$ cat config.mk
export PLATFORM = ihp-sg13g2
export DESIGN_NAME = cpu_control
export DESIGN_NICKNAME = d
export VERILOG_FILES = /design/src/rtl/cpu_pkg.sv /design/src/rtl/ex_mem_reg.sv /design/src/rtl/cpu_control.sv
export SDC_FILE = /design/constraint.sdc
export NUM_CORES = 1
export LEC_CHECK = 0
export ABC_AREA = 0
export ABC_CLOCK_PERIOD_IN_PS = 2080
export BUFFER_PORTS_ARGS = -buffer_cell sg13g2_buf_2
export CAP_MARGIN = 20
export CORE_MARGIN = 20
export CORE_UTILIZATION = 40
export DETAILED_ROUTE_END_ITERATION = 8
export PLACE_DENSITY = 0.74
export SETUP_SLACK_MARGIN = 0.5
export SLEW_MARGIN = 25
export SYNTH_ARGS = -nofsm -noshare
export SYNTH_HDL_FRONTEND = slang
export SYNTH_SLANG_ARGS = --single-unit
export TNS_END_PERCENT = 50
$ cat constraint.sdc
create_clock -name clk -period 2.08 [get_ports clk]
set_input_delay 0.416 -clock clk [delete_from_list [all_inputs] [get_ports clk]]
set_output_delay 0.416 -clock clk [all_outputs]
set_load 0.05 [all_outputs]
$ cat src/rtl/cpu_pkg.sv
// Shared definitions for the LEGv8 pipeline control block: opcode patterns,
// instruction classes, ALU operation and forwarding-class encodings.
package cpu_pkg;

  localparam logic [10:0] OP_B      = 11'b00010100000;
  localparam logic [10:0] OP_BL     = 11'b10010100000;
  localparam logic [10:0] OP_BCOND  = 11'b01010100000;
  localparam logic [10:0] OP_CBZ    = 11'b10110100000;
  localparam logic [10:0] OP_ADDI   = 11'b10010001000;
  localparam logic [10:0] OP_ADDS   = 11'b10101011000;
  localparam logic [10:0] OP_SUBS   = 11'b11101011000;
  localparam logic [10:0] OP_AND    = 11'b10001010000;
  localparam logic [10:0] OP_EOR    = 11'b11001010000;
  localparam logic [10:0] OP_LSL    = 11'b11010011011;
  localparam logic [10:0] OP_LSR    = 11'b11010011010;
  localparam logic [10:0] OP_LDUR   = 11'b11111000010;
  localparam logic [10:0] OP_STUR   = 11'b11111000000;
  localparam logic [10:0] OP_BR     = 11'b11010110000;

  localparam logic [10:0] MASK_6    = 11'b11111100000;
  localparam logic [10:0] MASK_8    = 11'b11111111000;
  localparam logic [10:0] MASK_10   = 11'b11111111110;
  localparam logic [10:0] MASK_FULL = 11'b11111111111;

  localparam logic [2:0] ALU_PASSB = 3'b000;
  localparam logic [2:0] ALU_ADD   = 3'b010;
  localparam logic [2:0] ALU_SUB   = 3'b011;
  localparam logic [2:0] ALU_AND   = 3'b100;
  localparam logic [2:0] ALU_XOR   = 3'b110;

  localparam logic [1:0] FWD_NONE  = 2'b00;
  localparam logic [1:0] FWD_I     = 2'b10;
  localparam logic [1:0] FWD_R     = 2'b11;

  typedef enum logic [3:0] {
    InsNop, InsB, InsBl, InsBcond, InsCbz, InsAddi, InsAdds, InsSubs,
    InsAnd, InsEor, InsLsl, InsLsr, InsLdur, InsStur, InsBr
  } insn_e;

  typedef struct packed {
    logic       uncond_br;
    logic       branch;
    logic       reg2loc;
    logic       alu_src;
    logic       reg_write;
    logic       alu_sh;
    logic       imm;
    logic       mem_to_reg;
    logic       mem_write;
    logic       mem_read;
    logic       shift_dirn;
    logic       alu_on;
    logic       set_flags;
    logic       branch_reg;
    logic       branch_link;
    logic [1:0] fwd_en;
  } ctrl_t;

  function automatic logic op_match(input logic [10:0] op, input logic [10:0] pat,
                                    input logic [10:0] mask);
    return (op & mask) == (pat & mask);
  endfunction

endpackage

$ cat src/rtl/ex_mem_reg.sv
// EX/MEM pipeline register: loads every cycle, synchronous active-high reset.
// Optional control-bit squash enabled by CPU_CONTROL_FLUSH_EN.
module ex_mem_reg
  import cpu_pkg::*;
#(
  parameter int unsigned DATA_W = 64,
  parameter int unsigned REG_W  = 5
) (
  input  logic              clk_i,
  input  logic              rst_i,
`ifdef CPU_CONTROL_FLUSH_EN
  input  logic              flush_i,
`endif
  input  logic              mem_to_reg_i,
  input  logic              mem_write_i,
  input  logic              mem_read_i,
  input  logic              branch_link_i,
  input  logic              reg_write_i,
  input  logic [REG_W-1:0]  target_reg_i,
  input  logic [DATA_W-1:0] to_data_mem_i,
  input  logic [DATA_W-1:0] alu_b_i,
  output logic              mem_to_reg_o,
  output logic              mem_write_o,
  output logic              mem_read_o,
  output logic              branch_link_o,
  output logic              reg_write_o,
  output logic [REG_W-1:0]  target_reg_o,
  output logic [DATA_W-1:0] to_data_mem_o,
  output logic [DATA_W-1:0] alu_b_o
);

  logic [4:0]        ctrl_d, ctrl_q;
  logic [REG_W-1:0]  target_reg_q;
  logic [DATA_W-1:0] to_data_mem_q, alu_b_q;

  always_comb begin
    ctrl_d = {mem_to_reg_i, mem_write_i, mem_read_i, branch_link_i, reg_write_i};
`ifdef CPU_CONTROL_FLUSH_EN
    // A flushed instruction keeps its data but loses every side effect.
    if (flush_i) ctrl_d = '0;
`endif
  end

  always_ff @(posedge clk_i) begin
    if (rst_i) begin
      ctrl_q        <= '0;
      target_reg_q  <= '0;
      to_data_mem_q <= '0;
      alu_b_q       <= '0;
    end else begin
      ctrl_q        <= ctrl_d;
      target_reg_q  <= target_reg_i;
      to_data_mem_q <= to_data_mem_i;
      alu_b_q       <= alu_b_i;
    end
  end

  assign {mem_to_reg_o, mem_write_o, mem_read_o, branch_link_o, reg_write_o} = ctrl_q;
  assign target_reg_o  = target_reg_q;
  assign to_data_mem_o = to_data_mem_q;
  assign alu_b_o       = alu_b_q;

endmodule

$ cat src/rtl/cpu_control.sv
// LEGv8 5-stage pipeline control: ID-stage main/ALU decoders plus EX/MEM register.
// Optional flush_EX input enabled by CPU_CONTROL_FLUSH_EN.
module cpu_control
  import cpu_pkg::*;
#(
  parameter int unsigned DATA_W = 64,
  parameter int unsigned REG_W  = 5
) (
  input  logic              clk,
  input  logic              rst,
`ifdef CPU_CONTROL_FLUSH_EN
  input  logic              flush_EX,
`endif
  input  logic [10:0]       opcode,
  input  logic              sign,
  output logic              uncondBr,
  output logic              branch,
  output logic              Reg2Loc,
  output logic              ALU_Src,
  output logic              RegWrite,
  output logic              ALU_SH,
  output logic              Imm,
  output logic              memToReg,
  output logic              memWrite,
  output logic              memRead,
  output logic              shiftDirn,
  output logic              ALU_on,
  output logic              set_flags,
  output logic              branchReg,
  output logic              branchLink,
  output logic [1:0]        fwdEn,
  output logic [2:0]        ALU_cntrl,
  input  logic              memToReg_EX,
  input  logic              memWrite_EX,
  input  logic              memRead_EX,
  input  logic              branchLink_EX,
  input  logic              RegWrite_EX,
  input  logic [REG_W-1:0]  targetReg_EX,
  input  logic [DATA_W-1:0] toDataMem,
  input  logic [DATA_W-1:0] ALU_B,
  output logic              memToReg_MEM,
  output logic              memWrite_MEM,
  output logic              memRead_MEM,
  output logic              branchLink_MEM,
  output logic              RegWrite_MEM,
  output logic [REG_W-1:0]  targetReg_MEM,
  output logic [DATA_W-1:0] toDataMem_MEM,
  output logic [DATA_W-1:0] ALU_B_MEM
);

  insn_e      insn;
  ctrl_t      ctrl;
  logic [2:0] alu_op;

  // Patterns are disjoint, so the order of this chain does not matter.
  always_comb begin
    insn = InsNop;
    if      (op_match(opcode, OP_B,     MASK_6))    insn = InsB;
    else if (op_match(opcode, OP_BL,    MASK_6))    insn = InsBl;
    else if (op_match(opcode, OP_BCOND, MASK_8))    insn = InsBcond;
    else if (op_match(opcode, OP_CBZ,   MASK_8))    insn = InsCbz;
    else if (op_match(opcode, OP_ADDI,  MASK_10))   insn = InsAddi;
    else if (op_match(opcode, OP_ADDS,  MASK_FULL)) insn = InsAdds;
    else if (op_match(opcode, OP_SUBS,  MASK_FULL)) insn = InsSubs;
    else if (op_match(opcode, OP_AND,   MASK_FULL)) insn = InsAnd;
    else if (op_match(opcode, OP_EOR,   MASK_FULL)) insn = InsEor;
    else if (op_match(opcode, OP_LSL,   MASK_FULL)) insn = InsLsl;
    else if (op_match(opcode, OP_LSR,   MASK_FULL)) insn = InsLsr;
    else if (op_match(opcode, OP_LDUR,  MASK_FULL)) insn = InsLdur;
    else if (op_match(opcode, OP_STUR,  MASK_FULL)) insn = InsStur;
    else if (op_match(opcode, OP_BR,    MASK_FULL)) insn = InsBr;
  end

  always_comb begin
    ctrl = '0;
    if (!rst) begin
      unique case (insn)
        InsAdds, InsSubs, InsAnd, InsEor: begin
          ctrl.reg2loc   = 1'b1;
          ctrl.reg_write = 1'b1;
          ctrl.alu_on    = 1'b1;
          ctrl.fwd_en    = FWD_R;
          ctrl.set_flags = (insn == InsAdds) || (insn == InsSubs);
        end
        InsAddi: begin
          ctrl.alu_src   = 1'b1;
          ctrl.imm       = 1'b1;
          ctrl.reg_write = 1'b1;
          ctrl.alu_on    = 1'b1;
          ctrl.fwd_en    = FWD_I;
        end
        InsLsl, InsLsr: begin
          ctrl.alu_sh     = 1'b1;
          ctrl.reg_write  = 1'b1;
          ctrl.fwd_en     = FWD_I;
          ctrl.shift_dirn = (insn == InsLsr);
        end
        InsLdur: begin
          ctrl.alu_src    = 1'b1;
          ctrl.mem_read   = 1'b1;
          ctrl.mem_to_reg = 1'b1;
          ctrl.reg_write  = 1'b1;
          ctrl.alu_on     = 1'b1;
        end
        InsStur: begin
          ctrl.alu_src   = 1'b1;
          ctrl.mem_write = 1'b1;
          ctrl.alu_on    = 1'b1;
        end
        InsB: begin
          ctrl.branch    = 1'b1;
          ctrl.uncond_br = 1'b1;
        end
        InsBl: begin
          ctrl.branch      = 1'b1;
          ctrl.uncond_br   = 1'b1;
          ctrl.branch_link = 1'b1;
          ctrl.reg_write   = 1'b1;
          ctrl.alu_on      = 1'b1;
        end
        InsBcond: ctrl.branch = 1'b1;
        InsCbz: begin
          ctrl.branch = 1'b1;
          ctrl.alu_on = 1'b1;
        end
        InsBr: begin
          ctrl.branch     = 1'b1;
          ctrl.branch_reg = 1'b1;
        end
        default: ctrl = '0;
      endcase
    end
  end

  // Loads/stores subtract when the DAddr9 offset is negative.
  always_comb begin
    alu_op = ALU_PASSB;
    if (!rst) begin
      unique case (insn)
        InsAddi, InsAdds: alu_op = ALU_ADD;
        InsSubs:          alu_op = ALU_SUB;
        InsAnd:           alu_op = ALU_AND;
        InsEor:           alu_op = ALU_XOR;
        InsLdur, InsStur: alu_op = sign ? ALU_SUB : ALU_ADD;
        default:          alu_op = ALU_PASSB;
      endcase
    end
  end

  assign uncondBr   = ctrl.uncond_br;
  assign branch     = ctrl.branch;
  assign Reg2Loc    = ctrl.reg2loc;
  assign ALU_Src    = ctrl.alu_src;
  assign RegWrite   = ctrl.reg_write;
  assign ALU_SH     = ctrl.alu_sh;
  assign Imm        = ctrl.imm;
  assign memToReg   = ctrl.mem_to_reg;
  assign memWrite   = ctrl.mem_write;
  assign memRead    = ctrl.mem_read;
  assign shiftDirn  = ctrl.shift_dirn;
  assign ALU_on     = ctrl.alu_on;
  assign set_flags  = ctrl.set_flags;
  assign branchReg  = ctrl.branch_reg;
  assign branchLink = ctrl.branch_link;
  assign fwdEn      = ctrl.fwd_en;
  assign ALU_cntrl  = alu_op;

  ex_mem_reg #(
    .DATA_W (DATA_W),
    .REG_W  (REG_W)
  ) u_ex_mem_reg (
    .clk_i         (clk),
    .rst_i         (rst),
`ifdef CPU_CONTROL_FLUSH_EN
    .flush_i       (flush_EX),
`endif
    .mem_to_reg_i  (memToReg_EX),
    .mem_write_i   (memWrite_EX),
    .mem_read_i    (memRead_EX),
    .branch_link_i (branchLink_EX),
    .reg_write_i   (RegWrite_EX),
    .target_reg_i  (targetReg_EX),
    .to_data_mem_i (toDataMem),
    .alu_b_i       (ALU_B),
    .mem_to_reg_o  (memToReg_MEM),
    .mem_write_o   (memWrite_MEM),
    .mem_read_o    (memRead_MEM),
    .branch_link_o (branchLink_MEM),
    .reg_write_o   (RegWrite_MEM),
    .target_reg_o  (targetReg_MEM),
    .to_data_mem_o (toDataMem_MEM),
    .alu_b_o       (ALU_B_MEM)
  );

endmodule

==> results.md, run 1 <==
- Fin. max-slew vios: 0
- Wire length of the first global-routing pass: 34.4 mm
- Number of setup violations in the final report: 0
- Post-Syn Area per Cell: 24.3 um2
- Post-synthesis register bit count: 138
- Largest area contributor in the netlist: dfrbpq_1
- Net count of the finished layout: 1,032
- Metal4 routed WL: 898 um
- Deepest level of the CTS H-tree: 5
- Share of cells above drive strength 1: 43.6%
- Highest ir drop seen on vdd: 4.95 mV
- Number of failing hold endpoints at the final stage: 0
- Final weighted congestion in routability-driven placement: 0.649
- Startpoint type of the worst setup path: input pin
- Number of standard-cell rows in the floorplan: 38
- Total wirelength of the detailed-routed design: 25.1 mm
- Least-Margin Pin Slew: 0.243 ns
- Total track usage: 9.00%
- Area fraction of the dominant cell type after synthesis: 77.4%
- Sum of Metal3 wire segment lengths after detailed routing: 11.0 mm
- Max Cap Viol: 0
- ANT nets after route: 0
- Worst-case setup margin in the final layout: 0.302 ns
- Pins over their fanout limit: 1
- I/O Pins: 310
- # hold bufs at CTS: 0
- Count of vias placed by the detailed router: 4,079
- Final worst-path cycle share: 85.5%
- Via density per instance: 4.59
- Area of the mapped netlist: 0.00874 mm2
- Vias in the first global route: 4,202
- Clock Sink Count: 138
- Outcome: finished, violations left
- Initial Util: 41.3%
- Inserted Diodes: 0
- Largest net degree at the start of global routing: 17
- Max_slew headroom: 90.3%
- Warnings, synthesis: 1
- Top fanout value on the critical path: 3
- Worst EP arrival: 1.36 ns
- DRC violations left: 0
- Violated checks: max-fanout violations
- Dpl hpwl: 19.6 mm
- Post-Syn Instances: 359
- Number of buffers created by CTS: 49
- Router iterations before antenna repair: 4
- Worst Setup End Kind: primary output
- RSZ-0062 raised after global routing: true
- Buffers from clock root to sink, at most: 3
- Average wire length per cell after detail routing: 28.2 um
- Leading post-synthesis cells by cell area: dfrbpq_1 77%, nor2b_1 14%, buf_1 1.4%, inv_1 0.81%, nor4_2 0.75%
- Count of buffers inserted at the top-level ports: 309
- Crit path time final: 1.78 ns
- Core Box Area: 0.0212 mm2
- Die X-Extent: 188 um
- TritonCTS clock tree: done
- Leakage power: 542 nW
- Die Outline Area: 0.0353 mm2
- Area Overhead vs Synth: 68.5%
- Final global-route overflow total: 0
- Tightest Hold Check Type: input pin to register
- Vertical die dimension: 188 um
- Number of antenna violations at the first check in global routing: 0
- Worst setup timing slack at the placement stage: 0.158 ns
- Achievable frequency: 562 MHz
- Number of well taps: 0
- Number of distinct library cell variants in the gate-level netlist after synthesis: 21
- Drt initial violations: 230
- Setup CP Type: input pin to primary output
- Sum of negative setup slack: 0 ns
- Length of routed wiring on Metal2: 13.2 mm
- Worst EP required: 1.66 ns
- Sequential element share of the synthesized area: 77.4%
- CTS clock-pin slew for the worst setup and hold paths: 0.02 ns
- Clock Root Buffer: buf_8
- Total power density per cell area: 514 mW/mm2
==> timing repair <==
item	in CTS	in global routing
gates cloned	0	0
setup endpoints to repair	19	20
endpoints found under the hold margin	0	0
setup buffers	10	9
resized for setup	36	19
pin swaps	11	15
==> state kept, by name (all words and copies together), names as in the netlist <==
register / flops
u_ex_mem_reg.alu_b_o: 64
u_ex_mem_reg.to_data_mem_o: 64
u_ex_mem_reg.ctrl_q: 5
u_ex_mem_reg.target_reg_o: 5
==> cell type report <==
type / count / area, um2
clock inverter: 10 / 54.4
timing repair buffer: 352 / 3500
clock buffer: 49 / 1500
inverter: 13 / 94.3
multi-input combinational: 188 / 1810
sequential: 138 / 6760
tie: 138 / 1000
fill: 930 / 6440
==> per-layer routing <==
metal / part of all wire (%) / track usage [%]
Metal5: 0 / 0
Metal2: 53 / 22.3
Metal3: 44 / 14.5
Metal4: 3.6 / 0.126
==> synthesized netlist by cell type, drive strengths merged <==
master  number
nor4         7
nand3        6
tiehi        1
a21oi        1
buf         19
nor3         4
nand3b       1
or2          3
nand2b       6
nor2b      138
nand4        3
o21ai        5
a22oi        1
nor2         5
inv         13
nand2        7
dfrbpq     138
xor2         1
==> path summary, 6_finish.rpt <==
check | startpoint | endpoint | slack [ns] | depth (start not counted)
worst max-delay path | opcode[5] | memToReg | 0.30 | 9
worst min-delay path | toDataMem[18] | u_ex_mem_reg.to_data_mem_o[18] | 0.20 | 2
==> cells in the final DEF, fill, tap and decap left out, types with 4 or more instances in the layout <==
cell	instances
buf_16	19
buf_2	291
nor4_2	5
o21ai_1	5
nor2b_1	138
nand2b_1	4
inv_1	18
dfrbpq_1	138
buf_8	48
nand3_1	6
nand2_2	4
tiehi	138
buf_4	8
buf_1	35
==> where the power goes <==
part | switching (mW) | internal (mW)
Sequential | 0.0216 | 3.72
Combinational | 0.387 | 0.227
Clock | 0.928 | 2.29
Total | 1.34 | 6.24
==> critical path, stage by stage <==
cell and delay, ns:
buf_16 0.06, or2_2 0.15, buf_4 0.09, nor4_2 0.15, buf_2 0.13, nand3_1 0.12, buf_2 0.12, inv_4 0.04
buf_8 0.09
==> cell families (layout without fill, tap and decap cells) <==
family                 Yosys count  after routing  synth area share (%)
flip-flops                     138            138                  77.4
AO/OA/AOI/OAI                    7              7                 0.747
XOR/XNOR                         1              1                 0.166
buffers and inverters           32            424                  2.59
AND/OR/NAND/NOR                180            180                  19.1
other                            1            138                0.0830
==> metrics by stage <==
stage	instances	total power, mW	hold slack [ns]	utilization, %	cell area (um2)
final	888	7.58	0.204	69.6	14700
after global placement	810	4.35	0.569	59.5	12600
after CTS	879	7.62	0.168	68.5	14500
after floorplan	496	4.12	0.506	-	9790
after global routing	888	7.80	0.165	69.6	14700
after detailed placement	810	4.36	0.570	59.5	12600
Note: power is estimated with default switching activity, not from simulation.
==> run 2: changes to the inputs <==
ABC_CLOCK_PERIOD_IN_PS = 2310   (was 2080)
PLACE_DENSITY = 0.72   (was 0.74)
SYNTH_HIERARCHICAL = 1   (was default)
clock period = 2.31 ns   (was 2.08 ns; I/O delays follow)
==> run 2 against run 1 <==
- the run still ends with max-fanout violations unresolved
- non-clock buffer count is 13 lower
- sequential share of layout area is 0.056 points lower
- global-route usage is 0.75 points lower
- combinational power is 5.4% lower
- via count is 7.1% lower
- cell count is 2.1% lower
- first-iteration DRC count is 56% lower
- flip-flop and latch count stayed put
- setup slack better by 0.17 ns
- synthesized area is 11% higher
- highest routed layer unchanged
==> results.md, run 2 <==
- Leading post-synthesis cells by cell area: dfrbpq_1 70%, nor2b_2 15%, buf_16 7.0%, nor2b_1 2.6%, nand3_1 0.65%
- Startpoint type of the worst setup path: input pin
- Sum of negative setup slack: 0 ns
- Vias in the first global route: 4,220
- Vertical die dimension: 196 um
- Outcome: finished, violations left
- Drt initial violations: 101
- Post-Syn Instances: 352
- Start point of the worst min-delay path: targetReg_EX[3]
- Commonest non-fill, non-tap cell in the layout: buf_2
- Placed cells: 801
- Number of failing hold endpoints at the final stage: 0
- Sink of the worst hold path: u_ex_mem_reg/target_reg_o[3]
- Number of distinct library cell variants in the gate-level netlist after synthesis: 28
- Final worst-path cycle share: 79.4%
- List of most frequent post-synthesis cells: 138 x dfrbpq_1, 114 x nor2b_2, 28 x nor2b_1, 15 x buf_16, 7 x nand3_1
- Worst Setup End Kind: primary output
- Area fraction of the dominant cell type after synthesis: 69.7%
- Count of placed standard cells in the final layout, fillers left out: 869
- Post-Syn Area per Cell: 27.6 um2
- Crit. Startpoint: opcode[2]
- Reg area: 0.00676 mm2
- Crit path time final: 1.84 ns
- Sum of Metal3 wire segment lengths after detailed routing: 11.1 mm
- Fill cells: 1,180
- Warnings, synthesis: 4
- Largest net degree at the start of global routing: 17
- ANT nets after route: 0
- Wire length of the first global-routing pass: 34.2 mm
- Number of antenna violations at the first check in global routing: 0
- Average wire length per cell after detail routing: 28.0 um
- Leading cell type by number of instances after synthesis: dfrbpq_1
- Max Cap Viol: 0
- Leading cell types in the layout, fill and taps excluded: 300 x buf_2, 138 x dfrbpq_1, 138 x tiehi
- Sequential element share of the synthesized area: 69.7%
- Max_slew headroom: 90.4%
- Main flop type after synthesis: dfrbpq_1
- Top fanout value on the critical path: 3
- Total wirelength of the detailed-routed design: 24.3 mm
- DRC violations left: 0
- Metal4 routed WL: 326 um
- Router iterations before antenna repair: 4
- Leakage power: 672 nW
- Dpl hpwl: 20.1 mm
- Length of routed wiring on Metal2: 12.9 mm
- Fin. max-slew vios: 0
- I/O Pins: 310
- Core Box Area: 0.0235 mm2
- Number of standard-cell rows in the floorplan: 40
- Via density per instance: 4.36
- Final global-route overflow total: 0
- Die X-Extent: 196 um
- Share of cells above drive strength 1: 56.3%
- Number of well taps: 0
- Clock Sink Count: 138
- Final weighted congestion in routability-driven placement: 0.645
- Count of vias placed by the detailed router: 3,789
- Highest ir drop seen on vdd: 7.42 mV
- Pins over their fanout limit: 1
- Deepest level of the CTS H-tree: 5
- Clock Root Buffer: buf_8
- Achievable frequency: 545 MHz
- Total power density per cell area: 464 mW/mm2
- Largest area contributor in the netlist: dfrbpq_1
- Area Overhead vs Synth: 52.0%
- Tightest Hold Check Type: input pin to register
- Number of buffers created by CTS: 49
- Area of the mapped netlist: 0.00970 mm2
- Least-Margin Pin Slew: 0.240 ns
- TritonCTS clock tree: done
- Number of setup violations in the final report: 0
- Initial Util: 41.2%
- Worst EP arrival: 1.37 ns
- Inserted Diodes: 0
- Final Power: 6.85 mW
- Setup CP Type: input pin to primary output
- Violated checks: max-fanout violations
- CTS clock-pin slew for the worst setup and hold paths: 0.02 ns
- Multi-input gate area in the final layout: 0.00224 mm2
- Post-synthesis register bit count: 138
- Buffers from clock root to sink, at most: 3
- Share of the core filled with cells in the final layout: 62.7%
- RSZ-0062 raised after global routing: true
- Total track usage: 8.25%
- Die Outline Area: 0.0383 mm2
- Worst hold path stage count: 2
- # hold bufs at CTS: 0
- Worst EP required: 1.85 ns
- Count of buffers inserted at the top-level ports: 309
- Net count of the finished layout: 1,013
-- run 2: changes by cell type after synthesis, sizes merged, moves of 2 or more --
| cell | before | now |
|---|---|---|
| and2 | 0 | 2 |
| and3 | 0 | 4 |
| and4 | 0 | 2 |
| inv | 13 | 5 |
| nand2b | 6 | 3 |
| nor2 | 5 | 7 |
| nor2b | 138 | 142 |
| nor3 | 4 | 2 |
| nor4 | 7 | 3 |
| o21ai | 5 | 3 |
| or2 | 3 | 1 |
| or3 | 0 | 2 |
-- run 2: worst max-delay path by stage --
stage                         endpoint  slack, ns
final                     ALU_cntrl[1]       0.47
after global routing      ALU_cntrl[0]       0.42
after CTS                    shiftDirn       0.49
after detailed placement        ALU_on       0.39
after global placement    ALU_cntrl[1]       0.49
after floorplan           ALU_cntrl[1]       0.25
-- run 2: cell type report --
type	count	area share, %
Clock buffer	49	10.2
Timing Repair Buffer	339	21.4
Sequential cell	138	45.8
Clock inverter	10	0.369
Inverter	5	0.185
Tie cell	138	6.79
Multi-Input combinational cell	190	15.2
-- run 2: power by group --
group	internal, mW	switching (mW)
Combinational	0.229	0.352
Clock	2.06	0.834
Sequential	3.35	0.0196
Total	5.64	1.21
-- run 2: worst max-delay path, stage by stage --
cell,delay (ns)
buf_8,0.06
nor2_2,0.07
buf_1,0.10
nand3_1,0.14
nor4_2,0.19
nand2b_1,0.15
or2_2,0.11
buf_8,0.09
-- run 2: layer usage --
| layer | share of wire [%] | up-vias | track usage [%] |
|---|---|---|---|
| Metal4 | 1.3 | 0 | 0.150 |
| Metal2 | 53 | 1623 | 19.5 |
| Metal3 | 46 | 52 | 13.9 |
| Metal5 | 0 | - | 0 |
| Metal1 | - | 2114 | - |
-- run 2: through the flow --
step                setup WS [ns]  hold slack, ns  cell area, um2
floorplan                   0.251           0.551           10700
global placement            0.494           0.617           13000
detailed placement          0.386           0.617           13000
CTS                         0.495           0.229           14600
global route                0.423           0.221           14700
finish                      0.475           0.250           14700
-- run 2: cells by family after synthesis --
family                 Yosys count  synth area share, %
other                            1               0.0748
AND/OR/NAND/NOR                183                 21.9
flip-flops                     138                 69.7
AO/OA/AOI/OAI                    6                0.599
buffers and inverters           23                 7.54
XOR/XNOR                         1                0.150
-- run 2: timing repair --
item                                    in CTS  in global routing
resized for setup                            3                 19
setup buffers                                3                  6
pin swaps                                    2                  5
endpoints found under the setup margin       8                 12
==> run 3: changes to the inputs <==
ABC_AREA = 1   (was 0)
ABC_CLOCK_PERIOD_IN_PS = 1800   (was 2310)
clock period = 1.8 ns   (was 2.31 ns; I/O delays follow)
==> run 3 against run 2 <==
- the run still ends with max-fanout violations unresolved
- combinational power is 27% higher
- clock-buffer cell count is the same
- critical path type unchanged
- die area fell by 0.70%
- first-iteration DRC count rose by 57%
- sequential share of layout area fell by 2.5 points
- critical endpoint unchanged
- global-route usage increased by 0.48 points
- routed wire length is 8.3% higher
- cell count increased by 20%
- critical path depth rose by 1
- non-clock buffer count is 3 higher
==> results.md, run 3 <==
- Count of placed standard cells in the final layout, fillers left out: 1,040
- Area of the mapped netlist: 0.00961 mm2
- Router iterations before antenna repair: 4
- Post-synthesis register bit count: 138
- Post-Syn Area per Cell: 18.5 um2
- Vertical die dimension: 195 um
- CTS clock-pin slew for the worst setup and hold paths: 0.02 ns
- Deepest level of the CTS H-tree: 5
- Total power density per cell area: 565 mW/mm2
- Dpl hpwl: 20.0 mm
- Leading cell types in the layout, fill and taps excluded: 286 x buf_2, 150 x inv_1, 146 x nor2_1
- Number of failing hold endpoints at the final stage: 0
- Die X-Extent: 195 um
- Vias in the first global route: 4,529
- Sink of the worst hold path: u_ex_mem_reg/to_data_mem_o[6]
- Count of vias placed by the detailed router: 4,418
- Leading cell type by number of instances after synthesis: nor2_1
- Final global-route overflow total: 0
- Drt initial violations: 159
- Number of antenna violations at the first check in global routing: 0
- Start point of the worst min-delay path: toDataMem[6]
- Net count of the finished layout: 1,184
- Reg area: 0.00676 mm2
- Setup CP Type: input pin to primary output
- Length of routed wiring on Metal2: 15.1 mm
- Leading post-synthesis cells by cell area: dfrbpq_1 70%, nor2_1 12%, inv_1 8.6%, buf_8 3.4%, nand2_1 1.5%
- Least-Margin Pin Slew: 0.217 ns
- Top fanout value on the critical path: 4
- I/O Pins: 310
- Buffers from clock root to sink, at most: 3
- List of most frequent post-synthesis cells: 159 x nor2_1, 151 x inv_1, 138 x dfrbpq_1, 20 x nand2_1, 14 x buf_8
- Number of distinct library cell variants in the gate-level netlist after synthesis: 21
- Achievable frequency: 666 MHz
- Crit-path max cell delay: 0.22 ns
- Largest area contributor in the netlist: dfrbpq_1
- TritonCTS clock tree: done
- Total wirelength of the detailed-routed design: 26.3 mm
- Count of buffers inserted at the top-level ports: 309
- Commonest non-fill, non-tap cell in the layout: buf_2
- Main flop type after synthesis: dfrbpq_1
- Fill cells: 1,127
- DRC violations left: 0
- Inserted Diodes: 0
- Clock Sink Count: 138
- Via density per instance: 4.25
- Final Power: 8.81 mW
- Max Cap Viol: 0
- Number of buffers and inverters on the critical path: 3
- Cell class contributing the biggest share of worst-path delay: simple AND/OR/NAND/NOR gates
- Most Frequent Cell on Critical Path: nand2_2
- Final weighted congestion in routability-driven placement: 0.624
- Worst hold margin: 0.134 ns
- Number of buffers created by CTS: 49
- Highest ir drop seen on vdd: 5.98 mV
- Worst EP required: 1.44 ns
- Initial Util: 41.1%
- Number of standard-cell rows in the floorplan: 40
- Number of well taps: 0
- Die Outline Area: 0.0380 mm2
- Max_slew headroom: 91.3%
- Crit path time final: 1.50 ns
- Tightest Hold Check Type: input pin to register
- Share of cells above drive strength 1: 40.7%
- Violated checks: max-fanout violations
- Area fraction of the dominant cell type after synthesis: 70.3%
- Final worst-path cycle share: 83.4%
- Total track usage: 8.73%
- Warnings, synthesis: 4
- Critical path's slowest cell: nand3_1
- Post-Syn Instances: 520
- Clock Root Buffer: buf_8
- Pins over their fanout limit: 1
- Metal4 routed WL: 256 um
- Largest net degree at the start of global routing: 17
- Wire length of the first global-routing pass: 35.9 mm
- Worst EP arrival: 1.14 ns
- RSZ-0062 raised after global routing: true
- Average wire length per cell after detail routing: 25.3 um
- Sequential element share of the synthesized area: 70.3%
- Multi-input gate area in the final layout: 0.00168 mm2
- ANT nets after route: 0
- Startpoint type of the worst setup path: input pin
- Sum of negative setup slack: 0 ns
- Number of setup violations in the final report: 0
- Placed cells: 971
- Worst Setup End Kind: primary output
- Outcome: finished, violations left
- Area Overhead vs Synth: 62.1%
- Leakage power: 623 nW
- Sum of Metal3 wire segment lengths after detailed routing: 11.0 mm
- Fin. max-slew vios: 0
- # hold bufs at CTS: 0
- Worst hold path stage count: 3
- Worst-path cell chain: buf_16 -> inv_4 -> nand2_2 -> nor2_1 -> nand3_1 -> nand2_2 -> nor2_1 -> nand2_2 -> buf_8
- Core Box Area: 0.0234 mm2
-- run 3: cell type report --
| class | count | share of cell area (%) |
|---|---|---|
| Sequential cell | 138 | 43.4 |
| Timing Repair Buffer | 342 | 23.0 |
| Multi-Input combinational cell | 205 | 10.8 |
| Clock buffer | 49 | 9.65 |
| Tie cell | 138 | 6.43 |
| Inverter | 158 | 6.34 |
| Clock inverter | 10 | 0.349 |
-- run 3: worst max path at each step --
stage          startpoint      endpoint  slack, ns  cells past startpoint
2_1_floorplan   opcode[3]      RegWrite       0.36                      7
3_3_place_gp    opcode[3]  ALU_cntrl[0]       0.31                      8
3_5_place_dp          rst  ALU_cntrl[0]       0.27                      8
4_1_cts         opcode[5]  ALU_cntrl[0]       0.38                      7
5_1_grt         opcode[9]  ALU_cntrl[1]       0.27                      9
6_report        opcode[9]  ALU_cntrl[1]       0.30                      9
-- run 3: cells by family (layout without fill, tap and decap cells) --
kind of cell	Yosys count	in the layout	share of synthesized area (%)
and+or+nand+nor	203	203	16.1
buffers and inverters	176	559	13.3
AOI/OAI and AO/OA	2	2	0.189
DFF	138	138	70.3
other	1	138	0.0755
-- run 3: metal layers --
layer | share of wire, % | global-route usage, % | vias up
Metal5 | 0 | 0 | -
Metal4 | 0.97 | 0.0348 | 0
Metal3 | 42 | 13.2 | 50
Metal2 | 57 | 22.7 | 1920
Metal1 | - | - | 2448
-- run 3: metrics by stage --
stage	instance area [um2]	setup WS (ns)	util (%)
after floorplan	10700	0.357	-
after global placement	13300	0.313	56.7
after detailed placement	13300	0.272	56.7
after CTS	15100	0.380	64.8
after global routing	15600	0.266	66.7
final	15600	0.300	66.7
-- run 3: repair_timing --
action | in CTS | in global routing
gates resized for setup | 46 | 46
pin swaps | 15 | 22
setup buffers | 2 | 8
endpoints found under the hold margin | 0 | 0
setup endpoints to repair | 20 | 20
-- run 3: report_power, final --
group / switching [mW] / total, mW / internal, mW
sequential: 0.0243 / 4.33 / 4.30
clock: 1.09 / 3.74 / 2.65
combinational: 0.486 / 0.739 / 0.253
